==> config.mk <==
export PLATFORM = ihp-sg13g2
export DESIGN_NAME = seq_mult_core
export DESIGN_NICKNAME = d
export VERILOG_FILES = /design/src/rtl/seq_mult_core.sv
export SDC_FILE = /design/constraint.sdc
export NUM_CORES = 1
export LEC_CHECK = 0
export BUFFER_PORTS_ARGS = -buffer_cell sg13g2_buf_4
export CAP_MARGIN = 15
export CORE_UTILIZATION = 59
export DETAILED_ROUTE_END_ITERATION = 10
export PLACE_DENSITY_LB_ADDON = 0.2
export SLEW_MARGIN = 20
export SYNTH_ARGS = -nofsm -noshare
export SYNTH_HDL_FRONTEND = slang
export SYNTH_SLANG_ARGS = --single-unit
==> constraint.sdc <==
create_clock -name i_clk -period 2.1 [get_ports i_clk]
set_input_delay 0.105 -clock i_clk [delete_from_list [all_inputs] [get_ports i_clk]]
set_output_delay 0.105 -clock i_clk [all_outputs]
set_load 0.02 [all_outputs]
==> src/rtl/seq_mult_core.sv <==
// seq_mult_core: sequential signed-magnitude shift-and-add multiplier.
// The operands are captured as unsigned magnitudes plus sign bits. The
// core produces |A|*|B| one multiplier bit per RUN cycle. o_stop is a
// one-cycle pulse that drives the downstream complement stage.
// Optional feature: define SEQ_MULT_EARLY_TERM_EN to end RUN as soon as
// the remaining multiplier bits are all zero. The product value is the
// same in both builds; only the latency changes.
module seq_mult_core #(
    parameter int DW = 8
) (
    input  logic            i_clk,
    input  logic            i_rst,
    input  logic            i_start,
    input  logic [DW-1:0]   i_a,
    input  logic [DW-1:0]   i_b,
    output logic [2*DW-1:0] o_product,
    output logic            o_signA,
    output logic            o_signB,
    output logic            o_stop,
    output logic            o_busy
);

    typedef enum logic [1:0] {
        IDLE = 2'd0,
        RUN  = 2'd1,
        DONE = 2'd2
    } state_t;

    localparam int CW = $clog2(DW + 1);

    state_t          state;
    state_t          state_nxt;
    logic [2*DW-1:0] acc;
    logic [2*DW-1:0] mcand;
    logic [DW-1:0]   mplier;
    logic [CW-1:0]   cnt;
    logic            sign_a;
    logic            sign_b;
    logic            stop_q;

    logic [DW-1:0]   mag_a;
    logic [DW-1:0]   mag_b;
    logic [DW-1:0]   mplier_shr;
    logic            last_cycle;

    // Two's-complement magnitude of each operand. The result is held in DW
    // unsigned bits, so -2^(DW-1) maps to 2^(DW-1) with no overflow.
    always_comb begin
        mag_a = i_a[DW-1] ? (~i_a) + DW'(1) : i_a;
        mag_b = i_b[DW-1] ? (~i_b) + DW'(1) : i_b;
    end

    // Detect the final RUN cycle. The full build always runs DW cycles.
    // The early-terminating build also stops once the shifted multiplier is empty.
    always_comb begin
        mplier_shr = mplier >> 1;
`ifdef SEQ_MULT_EARLY_TERM_EN
        last_cycle = (cnt == CW'(DW - 1)) || (mplier_shr == '0);
`else
        last_cycle = (cnt == CW'(DW - 1));
`endif
    end

    // Next-state logic for the IDLE -> RUN -> DONE -> IDLE sequence.
    // NOTE: every combinational output gets a default before the case, so no
    // path leaves it unassigned and no latch is inferred.
    always_comb begin
        state_nxt = state;
        case (state)
            IDLE:    if (i_start) state_nxt = RUN;
            RUN:     if (last_cycle) state_nxt = DONE;
            DONE:    state_nxt = IDLE;
            default: state_nxt = IDLE;
        endcase
    end

    // State register. Reset forces IDLE at once, even in the middle of RUN.
    // NOTE: sequential state uses non-blocking assignments only, so every
    // register samples the values from before the edge, whatever order the
    // statements are written in.
    always_ff @(posedge i_clk or negedge i_rst) begin
        if (!i_rst) state <= IDLE;
        else        state <= state_nxt;
    end

    // Datapath: operand capture in IDLE, then one shift-and-add step per RUN cycle.
    // The accumulator is 2*DW bits and |A|*|B| <= 2^(2*DW-2), so it cannot overflow.
    always_ff @(posedge i_clk or negedge i_rst) begin
        if (!i_rst) begin
            acc    <= '0;
            mcand  <= '0;
            mplier <= '0;
            cnt    <= '0;
            sign_a <= 1'b0;
            sign_b <= 1'b0;
        end else begin
            case (state)
                IDLE: begin
                    if (i_start) begin
                        acc    <= '0;
                        mcand  <= {{DW{1'b0}}, mag_a};
                        mplier <= mag_b;
                        cnt    <= '0;
                        sign_a <= i_a[DW-1];
                        sign_b <= i_b[DW-1];
                    end
                end
                RUN: begin
                    if (mplier[0]) acc <= acc + mcand;
                    mcand  <= mcand << 1;
                    mplier <= mplier_shr;
                    cnt    <= cnt + CW'(1);
                end
                default: ;
            endcase
        end
    end

    // o_stop is registered out of DONE. It therefore pulses exactly one cycle
    // on the edge after the last RUN step, once the accumulator has settled.
    always_ff @(posedge i_clk or negedge i_rst) begin
        if (!i_rst) stop_q <= 1'b0;
        else        stop_q <= (state == DONE);
    end

    // The result and sign outputs come straight from the capture/accumulate
    // registers. They stay stable from DONE until the next accepted start.
    assign o_product = acc;
    assign o_signA   = sign_a;
    assign o_signB   = sign_b;
    assign o_stop    = stop_q;
    assign o_busy    = (state == RUN);

endmodule
==> results of run 1 <==
## final timing paths
check,start,slack (ns),end,cells after the start
worst max register to register,o_product[0],-0.01,o_product[12],14
min in group i_clk,i_b[7],0.07,mplier[7],3
worst min-delay path,i_rst,0.06,mplier[4],1
worst min register to register,mplier[3],0.29,mplier[3],2
max in group asynchronous,i_rst,1.51,o_product[8],3
worst max-delay path,o_product[0],-0.01,o_product[12],14
## power breakdown
group	internal (mW)	switching, mW
logic	0.566	0.746
clock network	0.168	0.207
registers	1.74	0.248
## worst register-to-register path: stages (launching register included)
cell and delay, ns:
dfrbpq_2 0.20, and2_2 0.10, a21o_1 0.12, a221oi_1 0.24, o21ai_1 0.16, and4_2 0.14
nor4_2 0.20, o21ai_1 0.15, or3_2 0.21, a21oi_2 0.06, or2_1 0.09, xor2_1 0.12
buf_1 0.09, nor3_1 0.03, a21o_1 0.11
## kinds of logic (layout without fill, tap and decap cells)
| family | count (synthesis) | count (layout) |
|---|---|---|
| simple gates | 153 | 153 |
| compound gates | 104 | 104 |
| flops | 49 | 49 |
| buf+inv | 42 | 116 |
| xor+xnor | 28 | 28 |
| mux | 3 | 3 |
## cell type report
cell class              count  area (um2)  area share [%]
flip-flops and latches     49        2410           37.72
inverters                  27       147.0           2.300
multi-input cells         288        2858           44.73
repair buffers             73       805.6           12.61
clock inverters             7       38.10          0.5964
clock buffers               9       130.6           2.045
## placed cells by master, fill, tap and decap left out, types with 14 or more instances in the layout
cell type  Yosys  layout
o21ai_1       48      48
buf_4          0      47
nand2_1       45      45
dfrbpq_1      49      44
buf_1         14      35
inv_1         27      34
nor2_1        33      33
a21oi_1       34      32
xnor2_1       18      18
nor2b_1       14      14
a22oi_1       14      14
## repair_timing
action / 4_1_cts / 5_1_grt
pin swaps: 3 / 14
endpoints found under the setup margin: 1 / 4
setup buffers: 2 / 6
gates resized for setup: 2 / 6
## state kept, by name (all words and copies together) (netlist names)
| register | count |
|---|---|
| cnt | 4 |
| mplier | 8 |
| o_signB | 1 |
| state | 2 |
| o_product | 16 |
| o_stop | 1 |
| o_signA | 1 |
| mcand | 16 |
## metrics by stage
step                      cells  util (%)
after floorplan             379         -
after global placement      429     67.62
after detailed placement    429     67.62
after CTS                   447     69.68
after global routing        453     70.42
final                       453     70.42
## metal layers
| metal | wire [um] | share of wire [%] | vias to the layer above | track usage (%) |
|---|---|---|---|---|
| Metal4 | 462 | 4.8 | 0 | 0.05441 |
| Metal1 | - | - | 1484 | - |
| Metal3 | 4120 | 43 | 92 | 11.61 |
| Metal2 | 4979 | 52 | 1221 | 20.95 |
| Metal5 | 0 | 0 | - | 0 |
==> impl_metrics.env, run 1 <==
export IMPL_hold_violations=0
export IMPL_first_iter_violations=175
export IMPL_yosysTopAreaCell="dfrbpq_1"
export IMPL_required_ns=2.22
export IMPL_numCtsBuffers=9
export IMPL_path_cells="and2_2 -> a21o_1 -> a221oi_1 -> o21ai_1 -> and4_2 -> nor4_2 -> o21ai_1 -> or3_2 -> a21oi_2 -> or2_1 -> xor2_1 -> buf_1 -> nor3_1 -> a21o_1"
export IMPL_critPathCaptureType="register"
export IMPL_io_buffers=38
export IMPL_overflow=0
export IMPL_yosys_area_top_type_share_pct=43.55
export IMPL_avgSynthCellArea_um2=14.54
export IMPL_max_cap_violations=0
export IMPL_fin_ws_ns=-0.01416
export IMPL_antenna_cells=0
export IMPL_violations="negative setup slack"
export IMPL_slowest_delay_ns=0.24
export IMPL_p_per_area_mw_per_mm2=575.4
export IMPL_cp_start_kind="register"
export IMPL_rsz0062_at_grt="yes"
export IMPL_synth_simple_gate_area_share_pct=24.95
export IMPL_slew_headroom_pct=89.88
export IMPL_clock_path_buffers=2
export IMPL_synth_distinct_cells=34
export IMPL_dieArea_mm2=0.01733
export IMPL_grt_antenna_before_repair=0
export IMPL_fin_tns_setup_ns=-0.01416
export IMPL_vias=2797
export IMPL_grt_pass1_vias=2658
export IMPL_start_util_pct=60.76
export IMPL_critPathBufInv=1
export IMPL_syn_nets=398
export IMPL_hold_buffers=0
export IMPL_nets=467
export IMPL_synthFlopType="dfrbpq_1"
export IMPL_grt_usage_pct=7.849
export IMPL_crit_arrival_ns=2.24
export IMPL_synth_compound_area_share_pct=18.19
export IMPL_row_count=25
export IMPL_yosysWarnings=1
export IMPL_fin_crit_sh_pct=100.7
export IMPL_path_class="register to register"
export IMPL_synth_comb_area_leader="simple AND/OR/NAND/NOR gates"
export IMPL_dpl_cell_area_mm2=0.006134
export IMPL_status="finished, violations left"
export IMPL_synth_seq_cells=49
export IMPL_htreeDepth=3
export IMPL_clkLatencyLatePin_ns=0.23
export IMPL_area_growth_pct=15.90
export IMPL_postRouteAntennaNets=0
export IMPL_synth_most_common_cell="dfrbpq_1"
export IMPL_cts_clk_slew_worst_paths_ns=0.05
export IMPL_final_cell_area_mm2=0.006389
export IMPL_crit_path_max_fanout=4
export IMPL_drive_gt1_share_pct=14.13
export IMPL_dp_hpwl_um=7465
export IMPL_whs_ns=0.05519
export IMPL_grt_first_pass_wirelength_um=15960
export IMPL_core_area_mm2=0.009072
export IMPL_synth_mux_area_share_pct=0.9876
export IMPL_post_place_ws_ns=-0.02495
export IMPL_clock_skew_ns=0.005738
export IMPL_cts_sinks=49
export IMPL_place_gp_congestion=0.5111
export IMPL_drv_fanout=0
export IMPL_cts_tree="done"
export IMPL_min_path_type="input pin to async pin"
export IMPL_grt_max_degree=9
export IMPL_avgViaCountPerCell=6.174
export IMPL_slew_viol_final=0
export IMPL_setup_viol=1
export IMPL_drt_pre_antenna_iters=4
export IMPL_io_pins=39
export IMPL_power_static_leakage_nw=201.2
export IMPL_fin_crit_ns=2.114
export IMPL_synthTopCellsByArea="dfrbpq_1 (44%), o21ai_1 (7.9%), nand2_1 (5.9%), a21oi_1 (5.6%), xnor2_1 (4.7%)"
export IMPL_tap_cells=0
export IMPL_drc_errors=0
export IMPL_root_buffer="buf_4"
export IMPL_die_w_um=131.7
export IMPL_crit_slowest_cell="a221oi_1"
export IMPL_wl_per_cell_um=21.11
export IMPL_syn_area_mm2=0.005512
export IMPL_peakVddDrop_uv=3846
export IMPL_max_clock_freq_ghz=0.4730
export IMPL_ys_seq_area_share_pct=43.55
export IMPL_cp_top_family="compound AO/OA/AOI/OAI gates"
export IMPL_netlist_instances=379
export IMPL_die_height_um=131.7
export IMPL_finalPower_mw=3.676
export IMPL_routed_wl_um=9561
export IMPL_worst_slew_pin_slew_ns=0.2538
export IMPL_ys_top_cells_by_count="dfrbpq_1 (49), o21ai_1 (48), nand2_1 (45)"
export IMPL_synthXorXnorAreaFrac_pct=7.374
export IMPL_fill_cells=457
(Power assumes the default switching activity.)
==> run 2: changes to the inputs <==
==> constraint.sdc (replaced) <==
create_clock -name i_clk -period 2.1 [get_ports i_clk]
set_input_delay 0.42 -clock i_clk [delete_from_list [all_inputs] [get_ports i_clk]]
set_output_delay 0.42 -clock i_clk [all_outputs]
set_load 0.02 [all_outputs]
==> impl_metrics.env, run 2 (same netlist as run 1, synthesis figures left out) <==
export IMPL_die_w_um=131.7
export IMPL_whs_ns=0.2854
export IMPL_hold_depth=2
export IMPL_required_ns=2.20
export IMPL_routed_wl_um=10730
export IMPL_fin_tns_setup_ns=-0.1122
export IMPL_clock_skew_ns=0.008240
export IMPL_finalPower_mw=3.748
export IMPL_power_static_leakage_nw=196.1
export IMPL_max_clock_freq_ghz=0.4686
export IMPL_worst_slew_pin_slew_ns=0.2605
export IMPL_cp_start_kind="register"
export IMPL_wl_per_cell_um=22.49
export IMPL_overflow=0
export IMPL_grt_usage_pct=8.013
export IMPL_drc_errors=0
export IMPL_setup_viol=6
export IMPL_cts_clk_slew_worst_paths_ns=0.05
export IMPL_nets=491
export IMPL_slew_viol_final=0
export IMPL_grt_max_degree=9
export IMPL_final_cell_mix="buf_1 (58), o21ai_1 (48), buf_4 (47)"
export IMPL_tap_cells=0
export IMPL_io_pins=39
export IMPL_root_buffer="buf_4"
export IMPL_grt_first_pass_wirelength_um=16080
export IMPL_fin_ws_ns=-0.03402
export IMPL_drive_gt1_share_pct=14.88
export IMPL_crit_arrival_ns=2.23
export IMPL_min_path_type="register to register"
export IMPL_violations="negative setup slack"
export IMPL_post_place_ws_ns=0.03954
export IMPL_slew_headroom_pct=89.61
export IMPL_place_gp_congestion=0.5146
export IMPL_critPathCaptureType="register"
export IMPL_numCtsBuffers=9
export IMPL_rsz0062_at_grt="yes"
export IMPL_clock_path_buffers=2
export IMPL_die_height_um=131.7
export IMPL_hold_violations=0
export IMPL_hold_buffers=0
export IMPL_grt_pass1_vias=2708
export IMPL_clkLatencyLatePin_ns=0.23
export IMPL_vias=2927
export IMPL_drv_fanout=0
export IMPL_fin_crit_ns=2.134
export IMPL_status="finished, violations left"
export IMPL_rr_worst_depth=15
export IMPL_dp_hpwl_um=7530
export IMPL_drt_pre_antenna_iters=4
export IMPL_avgViaCountPerCell=6.136
export IMPL_dieArea_mm2=0.01733
export IMPL_postRouteAntennaNets=0
export IMPL_io_buffers=38
export IMPL_row_count=25
export IMPL_path_class="register to register"
export IMPL_area_growth_pct=19.49
export IMPL_crit_path_max_fanout=4
export IMPL_first_iter_violations=208
export IMPL_htreeDepth=3
export IMPL_cts_sinks=49
export IMPL_core_area_mm2=0.009072
export IMPL_cts_tree="done"
export IMPL_grt_antenna_before_repair=0
export IMPL_antenna_cells=0
export IMPL_fin_crit_sh_pct=101.6
export IMPL_start_util_pct=60.76
export IMPL_p_per_area_mw_per_mm2=569.0
export IMPL_max_cap_violations=0
export IMPL_peakVddDrop_uv=6572
export IMPL_layout_commonest_cell="buf_1"
[run 2: layout make-up]
cell class,count,area (um2)
clock inverters,7,38.10
inverters,27,148.8
fillers,417,2486
clock buffers,9,130.6
repair buffers,97,981.6
multi-input cells,288,2874
flip-flops and latches,49,2413
[run 2: metrics by stage]
step | area (um2) | util (%) | instances
floorplan | 5512 | - | 379
global placement | 6134 | 67.62 | 429
detailed placement | 6134 | 67.62 | 429
CTS | 6325 | 69.72 | 448
global route | 6586 | 72.60 | 477
finish | 6586 | 72.60 | 477
[run 2: where the power goes]
| group | internal [mW] | switching [mW] |
|---|---|---|
| logic | 0.584 | 0.787 |
| clock network | 0.168 | 0.208 |
| registers | 1.74 | 0.256 |
[run 2: per-layer routing]
layer   wire length (um)  track usage, %  vias up
Metal1                 -               -     1529
Metal2              5619           21.22     1288
Metal3              4314           11.95      110
Metal4               793         0.08161        0
Metal5                 0               0        -
[run 2: worst max-delay path: stages, from the launching register on]
cell and delay, ns:
dfrbpq_2 0.21, and2_2 0.13, a21o_1 0.12, a221oi_1 0.10, buf_1 0.11, nor4_2 0.18
or4_2 0.18, nand4_1 0.10, o21ai_1 0.17, or4_1 0.13, nand3_1 0.13, buf_1 0.10
xnor2_1 0.10, buf_1 0.09, nand2_1 0.06, o21ai_1 0.09
[run 2: repair_timing]
item                                   4_1_cts  5_1_grt
resized for setup                            0       14
pin swaps                                    3       17
setup endpoints to repair                    1        4
endpoints found under the hold margin        0        0
setup buffers                                3       29
[run 2: path summary, 6_finish.rpt]
kind	startpoint	to	slack, ns
max	mcand[0]	o_product[13]	-0.03
min	mplier[7]	mplier[7]	0.29
max reg2reg	mcand[0]	o_product[13]	-0.03
min reg2reg	mplier[7]	mplier[7]	0.29
max in group asynchronous	i_rst	mcand[1]	1.15
min in group asynchronous	i_rst	mplier[2]	0.37
==> run 3: changes to the inputs <==
Clock period 2.1 ns to 2.05 ns, I/O delays scaled along.
==> impl_metrics.env, run 3 (same netlist as run 1, synthesis figures left out) <==
export IMPL_hold_violations=0
export IMPL_p_per_area_mw_per_mm2=587.3
export IMPL_grt_pass1_vias=2703
export IMPL_start_util_pct=60.76
export IMPL_final_cell_mix="o21ai_1 (48), buf_4 (47), dfrbpq_1 (46)"
export IMPL_fin_util_pct=70.90
export IMPL_io_buffers=38
export IMPL_fin_crit_ns=2.088
export IMPL_dieArea_mm2=0.01733
export IMPL_min_path_type="register to register"
export IMPL_vias=2730
export IMPL_slew_headroom_pct=86.49
export IMPL_drv_fanout=0
export IMPL_post_place_ws_ns=-0.03131
export IMPL_cp_top_family="simple AND/OR/NAND/NOR gates"
export IMPL_root_buffer="buf_4"
export IMPL_dp_hpwl_um=7392
export IMPL_crit_arrival_ns=2.21
export IMPL_cts_tree="done"
export IMPL_grt_antenna_before_repair=0
export IMPL_fin_crit_sh_pct=101.9
export IMPL_htreeDepth=3
export IMPL_wl_per_cell_um=20.62
export IMPL_die_w_um=131.7
export IMPL_core_area_mm2=0.009072
export IMPL_power_static_leakage_nw=200.2
export IMPL_numCtsBuffers=9
export IMPL_fin_ws_ns=-0.03850
export IMPL_drt_pre_antenna_iters=4
export IMPL_first_iter_violations=155
export IMPL_row_count=25
export IMPL_nets=473
export IMPL_die_height_um=131.7
export IMPL_slew_viol_final=0
export IMPL_layout_commonest_cell="o21ai_1"
export IMPL_crit_slowest_cell="dfrbpq_2"
export IMPL_worst_slew_pin_slew_ns=0.3387
export IMPL_place_gp_congestion=0.5090
export IMPL_status="finished, violations left"
export IMPL_peakVddDrop_uv=7678
export IMPL_avgViaCountPerCell=5.948
export IMPL_fill_cells=436
export IMPL_grt_first_pass_wirelength_um=15630
export IMPL_tap_cells=0
export IMPL_postRouteAntennaNets=0
export IMPL_cts_sinks=49
export IMPL_violations="negative setup slack"
export IMPL_required_ns=2.17
export IMPL_r2r_slack_ns=-0.04
export IMPL_rsz0062_at_grt="yes"
export IMPL_drc_errors=0
export IMPL_max_cap_violations=0
export IMPL_crit_path_max_fanout=4
export IMPL_slowest_delay_ns=0.20
export IMPL_drive_gt1_share_pct=13.94
export IMPL_cts_clk_slew_worst_paths_ns=0.05
export IMPL_critPathBufInv=1
export IMPL_critPathCaptureType="register"
export IMPL_finalPower_mw=3.778
export IMPL_overflow=0
export IMPL_io_pins=39
export IMPL_clock_skew_ns=0.008937
export IMPL_max_clock_freq_ghz=0.4788
export IMPL_whs_ns=0.2905
export IMPL_grt_max_degree=9
export IMPL_setup_viol=1
export IMPL_path_class="register to register"
export IMPL_antenna_cells=0
export IMPL_cp_start_kind="register"
export IMPL_routed_wl_um=9463
export IMPL_grt_usage_pct=7.779
export IMPL_area_growth_pct=16.69
export IMPL_clock_path_buffers=2
export IMPL_clkLatencyLatePin_ns=0.24
export IMPL_hold_buffers=0
export IMPL_path_cells="and2_2 -> a21o_1 -> a221oi_1 -> buf_2 -> nor4_2 -> or4_2 -> nand4_1 -> o21ai_1 -> or4_1 -> nand3_1 -> nor2b_2 -> or2_1 -> a221oi_1 -> o21ai_1"
run 3: cell types whose count changed in the layout (fill, tap and decap cells not counted), sizes merged:
cell | previous run | this run
buf | 106 | 88
run 3: metrics by stage:
step	TNS (ns)	area, um2	std cells
2_1_floorplan	0	5512	379
3_3_place_gp	0	6207	439
3_5_place_dp	-0.08429	6207	439
4_1_cts	0	6390	457
5_1_grt	-0.5891	6432	459
6_report	-0.03850	6432	459
run 3: layer usage:
metal,vias to the layer above,GRT usage [%],routed length (um)
Metal5,-,0,0
Metal4,0,0.2720,284
Metal3,54,12.22,4223
Metal2,1185,19.59,4954
Metal1,1491,-,-
run 3: worst paths after layout:
path	startpoint	endpoint	cells after the start
hold / removal	mplier[7]	mplier[7]	2
max in group asynchronous	i_rst	o_product[0]	3
hold reg to reg	mplier[7]	mplier[7]	2
min in group asynchronous	i_rst	mplier[3]	1
setup / recovery	mcand[0]	o_product[14]	14
setup reg to reg	mcand[0]	o_product[14]	14
run 3: cell type report:
| class | count | area, um2 | area share (%) |
|---|---|---|---|
| repair buffers | 79 | 851.0 | 13.23 |
| clock buffers | 9 | 130.6 | 2.031 |
| inverters | 27 | 148.8 | 2.313 |
| flip-flops and latches | 49 | 2406 | 37.40 |
| clock inverters | 7 | 38.10 | 0.5924 |
| multi-input cells | 288 | 2858 | 44.43 |
run 3: repair_timing:
action                                 in CTS  in global routing
setup endpoints to repair                   3                  4
gates resized for setup                     0                  8
setup buffers                               2                  2
pin swaps                                   1                 16
endpoints found under the hold margin       0                  0
run 3: power by group:
group / total (mW) / switching, mW / internal, mW
sequential: 2.01 / 0.231 / 1.78
combinational: 1.37 / 0.783 / 0.589
clock: 0.393 / 0.221 / 0.172
total: 3.78 / 1.24 / 2.54
run 3: worst reg2reg max path, stage by stage (launching register included):
cell      delay [ns]
dfrbpq_2        0.20
and2_2          0.11
a21o_1          0.11
a221oi_1        0.10
buf_2           0.11
nor4_2          0.14
or4_2           0.17
nand4_1         0.12
o21ai_1         0.17
or4_1           0.14
nand3_1         0.14
nor2b_2         0.13
or2_1           0.12
a221oi_1        0.15
o21ai_1         0.06
